===== src/rtl/byte_serial_add_ctrl.sv =====
// Byte-serial wide-add sequencer: streams operand bytes LSB-first through an external
// 8-bit adder slice, chains the carry in a register, and hands the assembled sum downstream.
module byte_serial_add_ctrl #(
    parameter int NUM_BYTES = 4
) (
    input  logic                   clk_i,
    input  logic                   rst_ni,
    input  logic                   valid_i,
    output logic                   ready_o,
    input  logic [8*NUM_BYTES-1:0] A_i,
    input  logic [8*NUM_BYTES-1:0] B_i,
    input  logic                   cin_i,
    output logic                   valid_o,
    input  logic                   ready_i,
    output logic [8*NUM_BYTES-1:0] SUM_o,
    output logic                   cout_o,
    output logic [7:0]             add_A_o,
    output logic [7:0]             add_B_o,
    output logic                   add_cin_o,
    input  logic [7:0]             add_SUM_i,
    input  logic                   add_cout_i
);

    localparam int W  = 8 * NUM_BYTES;
    localparam int CW = $clog2(NUM_BYTES);
    localparam logic [CW-1:0] LAST = CW'(NUM_BYTES - 1);

    typedef enum logic [1:0] {IDLE, RUN, DONE} state_t;

    state_t          state_reg;
    logic [CW-1:0]   cnt_reg;
    logic [W-1:0]    a_reg;
    logic [W-1:0]    b_reg;
    logic [W-1:0]    sum_reg;
    logic            carry_reg;
    logic            cout_reg;
    logic            ready_reg;
    logic            valid_reg;

    logic [7:0] a_bytes [NUM_BYTES];
    logic [7:0] b_bytes [NUM_BYTES];

    generate
        for (genvar gi = 0; gi < NUM_BYTES; gi++) begin : g_bytes
            assign a_bytes[gi] = a_reg[8*gi +: 8];
            assign b_bytes[gi] = b_reg[8*gi +: 8];
        end
    endgenerate

    always_ff @(posedge clk_i) begin
        if (!rst_ni) begin
            state_reg <= IDLE;
            cnt_reg   <= '0;
            a_reg     <= '0;
            b_reg     <= '0;
            sum_reg   <= '0;
            carry_reg <= 1'b0;
            cout_reg  <= 1'b0;
            ready_reg <= 1'b1;
            valid_reg <= 1'b0;
        end else begin
            case (state_reg)
                IDLE: begin
                    if (valid_i) begin
                        a_reg     <= A_i;
                        b_reg     <= B_i;
                        carry_reg <= cin_i;
                        cnt_reg   <= '0;
                        ready_reg <= 1'b0;
                        state_reg <= RUN;
                    end
                end
                RUN: begin
                    sum_reg[8*cnt_reg +: 8] <= add_SUM_i;
                    carry_reg               <= add_cout_i;
                    if (cnt_reg == LAST) begin
                        cout_reg  <= add_cout_i;
                        valid_reg <= 1'b1;
                        state_reg <= DONE;
                    end else begin
                        cnt_reg <= cnt_reg + 1'b1;
                    end
                end
                DONE: begin
                    // Result registers stay frozen here until the consumer takes them.
                    if (ready_i) begin
                        valid_reg <= 1'b0;
                        ready_reg <= 1'b1;
                        state_reg <= IDLE;
                    end
                end
                default: begin
                    valid_reg <= 1'b0;
                    ready_reg <= 1'b1;
                    state_reg <= IDLE;
                end
            endcase
        end
    end

    // The slice is only driven while a byte is in flight; otherwise it sees zeros.
    always_comb begin
        add_A_o   = 8'h00;
        add_B_o   = 8'h00;
        add_cin_o = 1'b0;
        if (state_reg == RUN) begin
            add_A_o   = a_bytes[cnt_reg];
            add_B_o   = b_bytes[cnt_reg];
            add_cin_o = carry_reg;
        end
    end

    assign ready_o = ready_reg;
    assign valid_o = valid_reg;
    assign SUM_o   = sum_reg;
    assign cout_o  = cout_reg;

endmodule


===== config.mk =====
export PLATFORM = ihp-sg13g2
export DESIGN_NAME = byte_serial_add_ctrl
export DESIGN_NICKNAME = d
export VERILOG_FILES = /design/src/rtl/byte_serial_add_ctrl.sv
export SDC_FILE = /design/constraint.sdc
export NUM_CORES = 1
export LEC_CHECK = 0
export BUFFER_PORTS_ARGS = -buffer_cell sg13g2_buf_2
export CAP_MARGIN = 20
export CELL_PAD_IN_SITES_DETAIL_PLACEMENT = 0
export CELL_PAD_IN_SITES_GLOBAL_PLACEMENT = 1
export CORE_ASPECT_RATIO = 1.25
export CORE_UTILIZATION = 30
export CTS_CLUSTER_SIZE = 4
export DETAILED_ROUTE_END_ITERATION = 12
export PLACE_DENSITY_LB_ADDON = 0.2
export SYNTH_ARGS = -nofsm -noshare
export SYNTH_HDL_FRONTEND = slang
export SYNTH_SLANG_ARGS = --single-unit

===== constraint.sdc =====
create_clock -name clk_i -period 1.2 [get_ports clk_i]
set_input_delay 0.24 -clock clk_i [delete_from_list [all_inputs] [get_ports clk_i]]
set_output_delay 0.24 -clock clk_i [all_outputs]
set_load 0.1 [all_outputs]

Word-level counts from Yosys, hierarchy flattened --
Index checks and enable logic that the tools add are counted.
Word-level totals: bits in registers 104, logic and storage cells 58
Cells by class: add/sub/neg operators 2, magnitude comparators 1, equal/unequal tests 7, shifts and indexed selects 2, muxes and demuxes 25, bitwise operators 3, reduce and logical (&&, ||, !) cells 9
Operators with widths (number):
- $mux W8 | 6
- $neg A5 Y34 | 1
- $shift A8 B34 Y32 const A | 1
- $shiftx A8 B34 Y32 | 1
- $bmux W8 S2 | 2
- $bwmux W32 | 1
- $reduce_and A3 Y1 | 4
- $mux W2 | 5
- $ne A2 B2 Y1 const B | 4
- $mux W1 | 6
- $pmux W1 S3 | 2
- $pmux W2 S3 | 1
- $reduce_and A2 Y1 | 3
- $eq A2 B2 Y1 const B | 2
- $pmux W2 S2 | 1
- $ge A3 B3 Y1 const B | 1
- $not A2 Y3 | 1
- $add A2 B1 Y2 const B | 1
- $eq A2 B1 Y1 const B | 1
- $logic_not A2 Y1 | 1
- $not A1 Y1 | 2
- $pmux W1 S2 | 1
- $reduce_bool A2 Y1 | 1

Depth between registers and ports, before layout --
Gate-level depths: netlist of the first run.
word-level depth 5, mapped depth 6, depth with buffers taken out 3

Least setup slack after synthesis of the first run --
Ideal clock, no wire load.
kind flip-flop to output port, start point register cnt_reg[0], end point output add_A_o[6], data arrival time 1.355 ns, data required time 0.960 ns, setup slack -0.395 ns, stages on the path, launching flop included 7, buffers on the path 3, cells stage by stage dfrbpq_1 buf_8 inv_1 buf_4 buf_4 a21oi_1 o21ai_1
On the way: word-level cells in the longest chain between the ends 5
Ends and longest elaborated chain:
- start, declared | RTL line 31 | logic [CW-1:0] cnt_reg;
- start signal, assigned | RTL line 81 | cnt_reg <= cnt_reg + 1'b1;
- $not A2 Y3 (not written as such) | RTL line 107 | add_A_o = a_bytes[cnt_reg];
- $bmux W8 S2 | RTL line 107
- $mux W8 (not written as such) (2 in series) | RTL line 107
- $mux W8 | RTL line 106 | if (state_reg == RUN) begin
- end, declared | RTL line 17 | output logic [7:0] add_A_o,
No other way between the ends. The select of a mux whose other input is x is not followed.

Worst setup path in the final report of the first run --
start point register state_reg[1], end point output add_B_o[1]
On the way: word-level cells in the longest chain between the ends 2
Ends and longest elaborated chain:
- start, declared | RTL line 30 | state_t state_reg;
- start signal, assigned | RTL line 52 | state_reg <= IDLE;
- start signal, assigned | RTL line 70 | state_reg <= RUN;
- start signal, assigned | RTL line 79 | state_reg <= DONE;
- $eq A2 B1 Y1 | RTL line 106
- $mux W8 | RTL line 106
- end, declared | RTL line 18 | output logic [7:0] add_B_o,
No other way between the ends.

==> results.sh, run 1 <==
export IMPL_r2r_end="b_reg[16]$_SDFFE_PN0P_"
export IMPL_hold_buffers=0
export IMPL_violations="fanout limit, setup timing"
export IMPL_critPathRequiredTime_ns=0.96
export IMPL_cp_arrival_ns=1.23
export IMPL_min_to="ready_o$_SDFFE_PN1P_"
export IMPL_hold_viol_final=0
export IMPL_final_area_um2=14000
export IMPL_grtUsagemetal4_pct=0
export IMPL_dpl_hpwl_mm=17.2
export IMPL_layout_common_cells="and2_1, buf_2, mux2_1, tiehi, dfrbpq_1"
export IMPL_crit_type="reg2out"
export IMPL_min_path_cells=3
export IMPL_numCtsBuffers=17
export IMPL_finalNetCount=899
export IMPL_leakage_nw=1320
export IMPL_post_route_min_period_ns=1.47
export IMPL_synth_area_um2=10200
export IMPL_worstPathCellList="nand3b_1, buf_4, buf_8, nand2b_1, o21ai_1, buf_16"
export IMPL_portBuffers=129
export IMPL_post_drt_via_cell_ratio=4.92
export IMPL_rows=54
export IMPL_pwr_share_clk_pct=34.3
export IMPL_num_vias=4102
export IMPL_h_tree_depth=4
export IMPL_switching_share_pct=17.9
export IMPL_worstSetupEndpointType="output pin"
export IMPL_dieWidth_um=200
export IMPL_ir_worst_vdd_v=0.0149
export IMPL_synth_largest_type_area_fraction_pct=50.1
export IMPL_dieArea_um2=48100
export IMPL_synthDistinctLibCells=24
export IMPL_hold_path_class="in2reg"
export IMPL_grt_pass1_vias=4752
export IMPL_gr_usage_metal3_pct=9.73
export IMPL_grt_total_usage_pct=5.99
export IMPL_taps=0
export IMPL_grt_metal2_usage_pct=14.6
export IMPL_clk_path_buf_depth=2
export IMPL_critPathMaxStageDelay_ns=0.20
export IMPL_timing_rr_start="state_reg[1]$_SDFFE_PN0P_"
export IMPL_die_height_um=241
export IMPL_busiest_layer="Metal2"
export IMPL_yosysWarningCount=1
export IMPL_power_switching_mw=1.63
export IMPL_wl_mm=21.1
export IMPL_start_util_pct=30.3
export IMPL_r2r_cells=7
export IMPL_ys_flop_type="dfrbpq_1"
export IMPL_pwr_share_seq_pct=54.3
export IMPL_max_cap_violations=0
export IMPL_cts_num_sinks=104
export IMPL_post_route_period_util_pct=122
export IMPL_setup_tns_final_ns=-3.88
export IMPL_slew_headroom_pct=89.2
export IMPL_crit_buf_inv=3
export IMPL_antenna_found_initial=0
export IMPL_seq_area_frac_synth_pct=50.1
export IMPL_ys_seq_elements=104
export IMPL_register_area_um2=5100
export IMPL_tightest_slew_ns=0.271
export IMPL_crit_path_max_fanout=8
export IMPL_grt_max_degree=17
export IMPL_ant_nets=0
export IMPL_setup_ws_ns=-0.270
export IMPL_first_iter_violations=137
export IMPL_grt_ovfl_total=0
export IMPL_outcome="complete, but fails checks"
export IMPL_finalMaxSlewViolations=0
export IMPL_p_int_mw=7.51
export IMPL_setup_viol=23
export IMPL_drive_above_1_share_pct=24.0
export IMPL_synth_top_area_cell="dfrbpq_1"
export IMPL_syn_instance_count=531
export IMPL_core_area_um2=33500
export IMPL_clockRootBuffer="buf_8"
export IMPL_finalClockSkew_ns=0.00392
export IMPL_avgSynthCellArea_um2=19.1
export IMPL_dp_cells=797
export IMPL_fillers=2045
export IMPL_r2r_slack_ns=-0.01
export IMPL_gp_congestion=0.498
export IMPL_fin_cells=834
export IMPL_n_antenna_cell=0
export IMPL_post_drt_wl_per_cell_um=25.3
export IMPL_pwr_density_cell_nw_per_um2=652
export IMPL_drv_fanout=1
export IMPL_rsz0062_at_grt="true"
export IMPL_clk_latency_ns=0.30
export IMPL_cts_tree="built"
export IMPL_dr_pass1_iters=4
export IMPL_drcViolationCount=0
export IMPL_area_delta_synth_final_pct=37.9
export IMPL_final_common_cell="and2_1"
export IMPL_startpoint_type="flip-flop"
export IMPL_cp_top_family="buffers and inverters"
export IMPL_multi_input_area_um2=4540
export IMPL_postPlaceCellArea_um2=13100
export IMPL_clk_pin_slew_ns=0.03
export IMPL_holdCritStartpoint="ready_i"
export IMPL_grt_first_pass_wirelength_mm=32.3
export IMPL_combPwrFrac_pct=11.3
export IMPL_synth_area_top_cells="dfrbpq_1, mux2_1, and2_1"
export IMPL_worst_path_max_delay_cell="dfrbpq_2"
export IMPL_fmax_mhz=680
export IMPL_ioPinCount=130
==> tightest hold or removal path, delay by kind of cell <==
family | cells | cell delay, ns
and+or+nand+nor | 1 | 0.03
AOI/OAI and AO/OA | 1 | 0.07
buffers and inverters | 1 | 0.06
==> power by group through the flow <==
stage / clock network, mW / registers [mW] / logic [mW]
floorplan: 0 / 5.08 / 0.611
global placement: 0 / 5.01 / 1.02
detailed placement: 0 / 5.01 / 1.03
CTS: 3.22 / 4.97 / 1.05
global route: 3.37 / 4.98 / 1.12
finish: 3.14 / 4.97 / 1.04
==> final cells by class <==
| class | instances | area share [%] |
|---|---|---|
| clock inverter | 8 | 0.311 |
| clock buffer | 24 | 5.71 |
| sequential | 104 | 36.4 |
| multi-input combinational | 382 | 32.4 |
| tie | 104 | 5.38 |
| timing repair buffer | 209 | 19.6 |
| inverter | 3 | 0.207 |
==> kinds of logic after synthesis <==
logic type,synth area share (%)
flip-flops,50.1
AO/OA/AOI/OAI,3.84
AND/OR/NAND/NOR,20.1
multiplexers,20.3
other,0.0714
buffers and inverters,5.48
==> repair_timing <==
item                       in CTS  in global routing
setup buffers                  10                  3
pin swaps                       6                  0
setup endpoints to repair      17                 86
resized for setup              13                  2
==> routing by layer <==
| layer | up-vias | routed length [µm] |
|---|---|---|
| Metal1 | 2329 | - |
| Metal2 | 1757 | 11600 |
| Metal3 | 16 | 9410 |
| Metal4 | 0 | 92 |
| Metal5 | - | 0 |
==> cell usage after synthesis (2+ instances only) <==
library cell and number:
a21oi_1 22, and2_1 187, buf_1 9, buf_2 17
buf_4 6, buf_8 8, dfrbpq_1 104, inv_1 3
mux2_1 114, nand2_1 2, nand2b_1 18, nand3_1 2
nor2_1 3, nor2_2 2, nor2b_1 2, nor3_1 3
o21ai_1 21, or2_1 2
==> per-stage QoR <==
stage / setup WS [ns] / total power [mW] / utilization [%] / hold slack, ns
after floorplan: -0.334 / 5.69 / - / 0.269
after global placement: 0.0200 / 6.03 / 38.9 / 0.288
after detailed placement: 0.00483 / 6.04 / 39.0 / 0.282
after CTS: -0.271 / 9.24 / 41.8 / 0.117
after global routing: -0.378 / 9.46 / 41.8 / 0.145
final: -0.270 / 9.15 / 41.8 / 0.165
==> how the worst max path moves through the flow <==
stage                               from          to  slack [ns]  cells past startpoint
2_1_floorplan  state_reg[1]$_SDFFE_PN0P_  add_A_o[0]       -0.33                      5
3_3_place_gp     cnt_reg[0]$_SDFFE_PN0P_  add_A_o[6]        0.02                      6
3_5_place_dp     cnt_reg[0]$_SDFFE_PN0P_  add_A_o[3]       0.005                      6
4_1_cts        state_reg[1]$_SDFFE_PN0P_  add_B_o[1]       -0.27                      6
5_1_grt        state_reg[1]$_SDFFE_PN0P_  add_B_o[7]       -0.38                      6
6_report       state_reg[1]$_SDFFE_PN0P_  add_B_o[1]       -0.27                      6
(Power assumes the default switching activity.)
==> run 2: changes to the inputs <==
- SKIP_LAST_GASP: not set -> 1
==> run 2 against run 1 <==
  * The run still ends with fanout limit, setup timing unresolved
  * Cell count is 0.12% lower
  * Hold slack hardly changed
  * Wire length hardly changed
  * Total power hardly changed
  * Critical path depth stayed put
  * Register-to-register slack hardly changed
  * Sequential cell count stayed put
  * Clock-buffer cell count stayed put
  * Sequential share of layout area is 0.061 points higher
  * Via count is 0.24% lower
  * Setup slack worse by 0.029 ns
==> results.sh, run 2 (synthesized netlist as in run 1, its figures left out) <==
export IMPL_dieWidth_um=200
export IMPL_cts_tree="built"
export IMPL_drv_fanout=1
export IMPL_worst_path_max_delay_cell="dfrbpq_2"
export IMPL_setup_tns_final_ns=-4.32
export IMPL_drcViolationCount=0
export IMPL_slew_headroom_pct=89.2
export IMPL_violations="fanout limit, setup timing"
export IMPL_max_cap_violations=0
export IMPL_drive_above_1_share_pct=23.9
export IMPL_dieArea_um2=48100
export IMPL_crit_type="reg2out"
export IMPL_area_delta_synth_final_pct=37.7
export IMPL_timing_rr_start="state_reg[1]$_SDFFE_PN0P_"
export IMPL_dr_pass1_iters=4
export IMPL_layout_common_cells="and2_1, buf_2, mux2_1, tiehi, dfrbpq_1"
export IMPL_critPathRequiredTime_ns=0.96
export IMPL_tightest_slew_ns=0.271
export IMPL_grt_max_degree=17
export IMPL_num_vias=4092
export IMPL_cp_startpoint="state_reg[1]$_SDFFE_PN0P_"
export IMPL_core_area_um2=33500
export IMPL_post_route_period_util_pct=125
export IMPL_antenna_found_initial=0
export IMPL_grt_total_usage_pct=5.99
export IMPL_setup_ws_ns=-0.298
export IMPL_crit_path_max_fanout=8
export IMPL_die_height_um=241
export IMPL_clk_pin_slew_ns=0.03
export IMPL_post_drt_via_cell_ratio=4.91
export IMPL_finalMaxSlewViolations=0
export IMPL_clockRootBuffer="buf_8"
export IMPL_holdCritStartpoint="ready_i"
export IMPL_clk_latency_ns=0.30
export IMPL_worstSetupEndpointType="output pin"
export IMPL_ir_worst_vdd_v=0.0149
export IMPL_gp_congestion=0.498
export IMPL_finalNetCount=898
export IMPL_taps=0
export IMPL_cts_num_sinks=104
export IMPL_rsz0062_at_grt="true"
export IMPL_cp_top_family="buffers and inverters"
export IMPL_crit_buf_inv=3
export IMPL_cp_arrival_ns=1.26
export IMPL_grt_ovfl_total=0
export IMPL_numCtsBuffers=17
export IMPL_start_util_pct=30.3
export IMPL_finalClockSkew_ns=0.00366
export IMPL_dpl_hpwl_mm=17.2
export IMPL_h_tree_depth=4
export IMPL_setup_viol=21
export IMPL_outcome="complete, but fails checks"
export IMPL_n_antenna_cell=0
export IMPL_ant_nets=0
export IMPL_hold_viol_final=0
export IMPL_rows=54
export IMPL_portBuffers=129
export IMPL_worstPathCellList="nand3b_1, buf_4, buf_8, nand2b_1, o21ai_1, buf_16"
export IMPL_critPathMaxStageDelay_ns=0.20
export IMPL_grt_first_pass_wirelength_mm=32.3
export IMPL_place_ws_ns=0.00483
export IMPL_post_route_min_period_ns=1.50
export IMPL_post_drt_wl_per_cell_um=25.3
export IMPL_grt_pass1_vias=4750
export IMPL_ioPinCount=130
export IMPL_pwr_density_cell_nw_per_um2=653
export IMPL_fmax_mhz=667
export IMPL_final_common_cell="and2_1"
export IMPL_leakage_nw=1330
export IMPL_startpoint_type="flip-flop"
export IMPL_clk_path_buf_depth=2
export IMPL_wl_mm=21.1
export IMPL_first_iter_violations=159
export IMPL_hold_path_class="in2reg"
run 2: cell count changes in the layout (fill, tap and decap cells not counted), sizes merged:
| cell | change |
|---|---|
| buf | -1 |
run 2: final timing paths:
check	endpoint	slack, ns	cells past startpoint
setup / recovery	add_B_o[1]	-0.30	6
hold / removal	ready_o$_SDFFE_PN1P_	0.17	3
setup reg to reg	b_reg[16]$_SDFFE_PN0P_	0	7
hold reg to reg	carry_reg$_SDFFE_PN0P_	0.29	2
run 2: power breakdown:
part	total [mW]	internal, mW	switching, mW
Sequential	4.97	4.90	0.0618
Combinational	1.04	0.524	0.512
Clock	3.14	2.08	1.06
Total	9.14	7.51	1.63
run 2: layout make-up:
class / count / area, µm²
multi-input cells: 382 / 4540
tie cells: 104 / 755
flip-flops and latches: 104 / 5100
repair buffers: 208 / 2730
fillers: 2049 / 19500
clock inverters: 8 / 43.5
clock buffers: 24 / 800
inverters: 3 / 29.0
run 2: what timing repair did:
action | CTS | global route
resized for setup | 12 | 0
cloned | 0 | 0
setup buffers | 10 | 2
setup endpoints to repair | 17 | 84
pin swaps | 6 | 0
hold buffers | 0 | 0
run 2: metal layers:
metal,routed length (µm),vias to the layer above,global-route usage (%)
Metal1,-,2324,-
Metal2,11600,1749,14.6
Metal3,9400,19,9.74
Metal4,106,0,0
Metal5,0,-,0
run 2: worst register-to-register path: cells and delay by family, from the launching register on:
family,cells,stage delay (ns)
buf+inv,4,0.47
simple gates,2,0.25
flops,1,0.20
mux,1,0.17
run 2: stage by stage:
stage          hold slack (ns)  power, mW  cell area, µm²  cells  utilization (%)
4_1_cts                  0.117       9.24           14000    838             41.8
3_5_place_dp             0.282       6.04           13100    797             39.0
6_report                 0.165       9.14           14000    833             41.8
5_1_grt                  0.145       9.46           14000    833             41.8
2_1_floorplan            0.269       5.69           11100    634                -
3_3_place_gp             0.288       6.03           13000    796             38.9
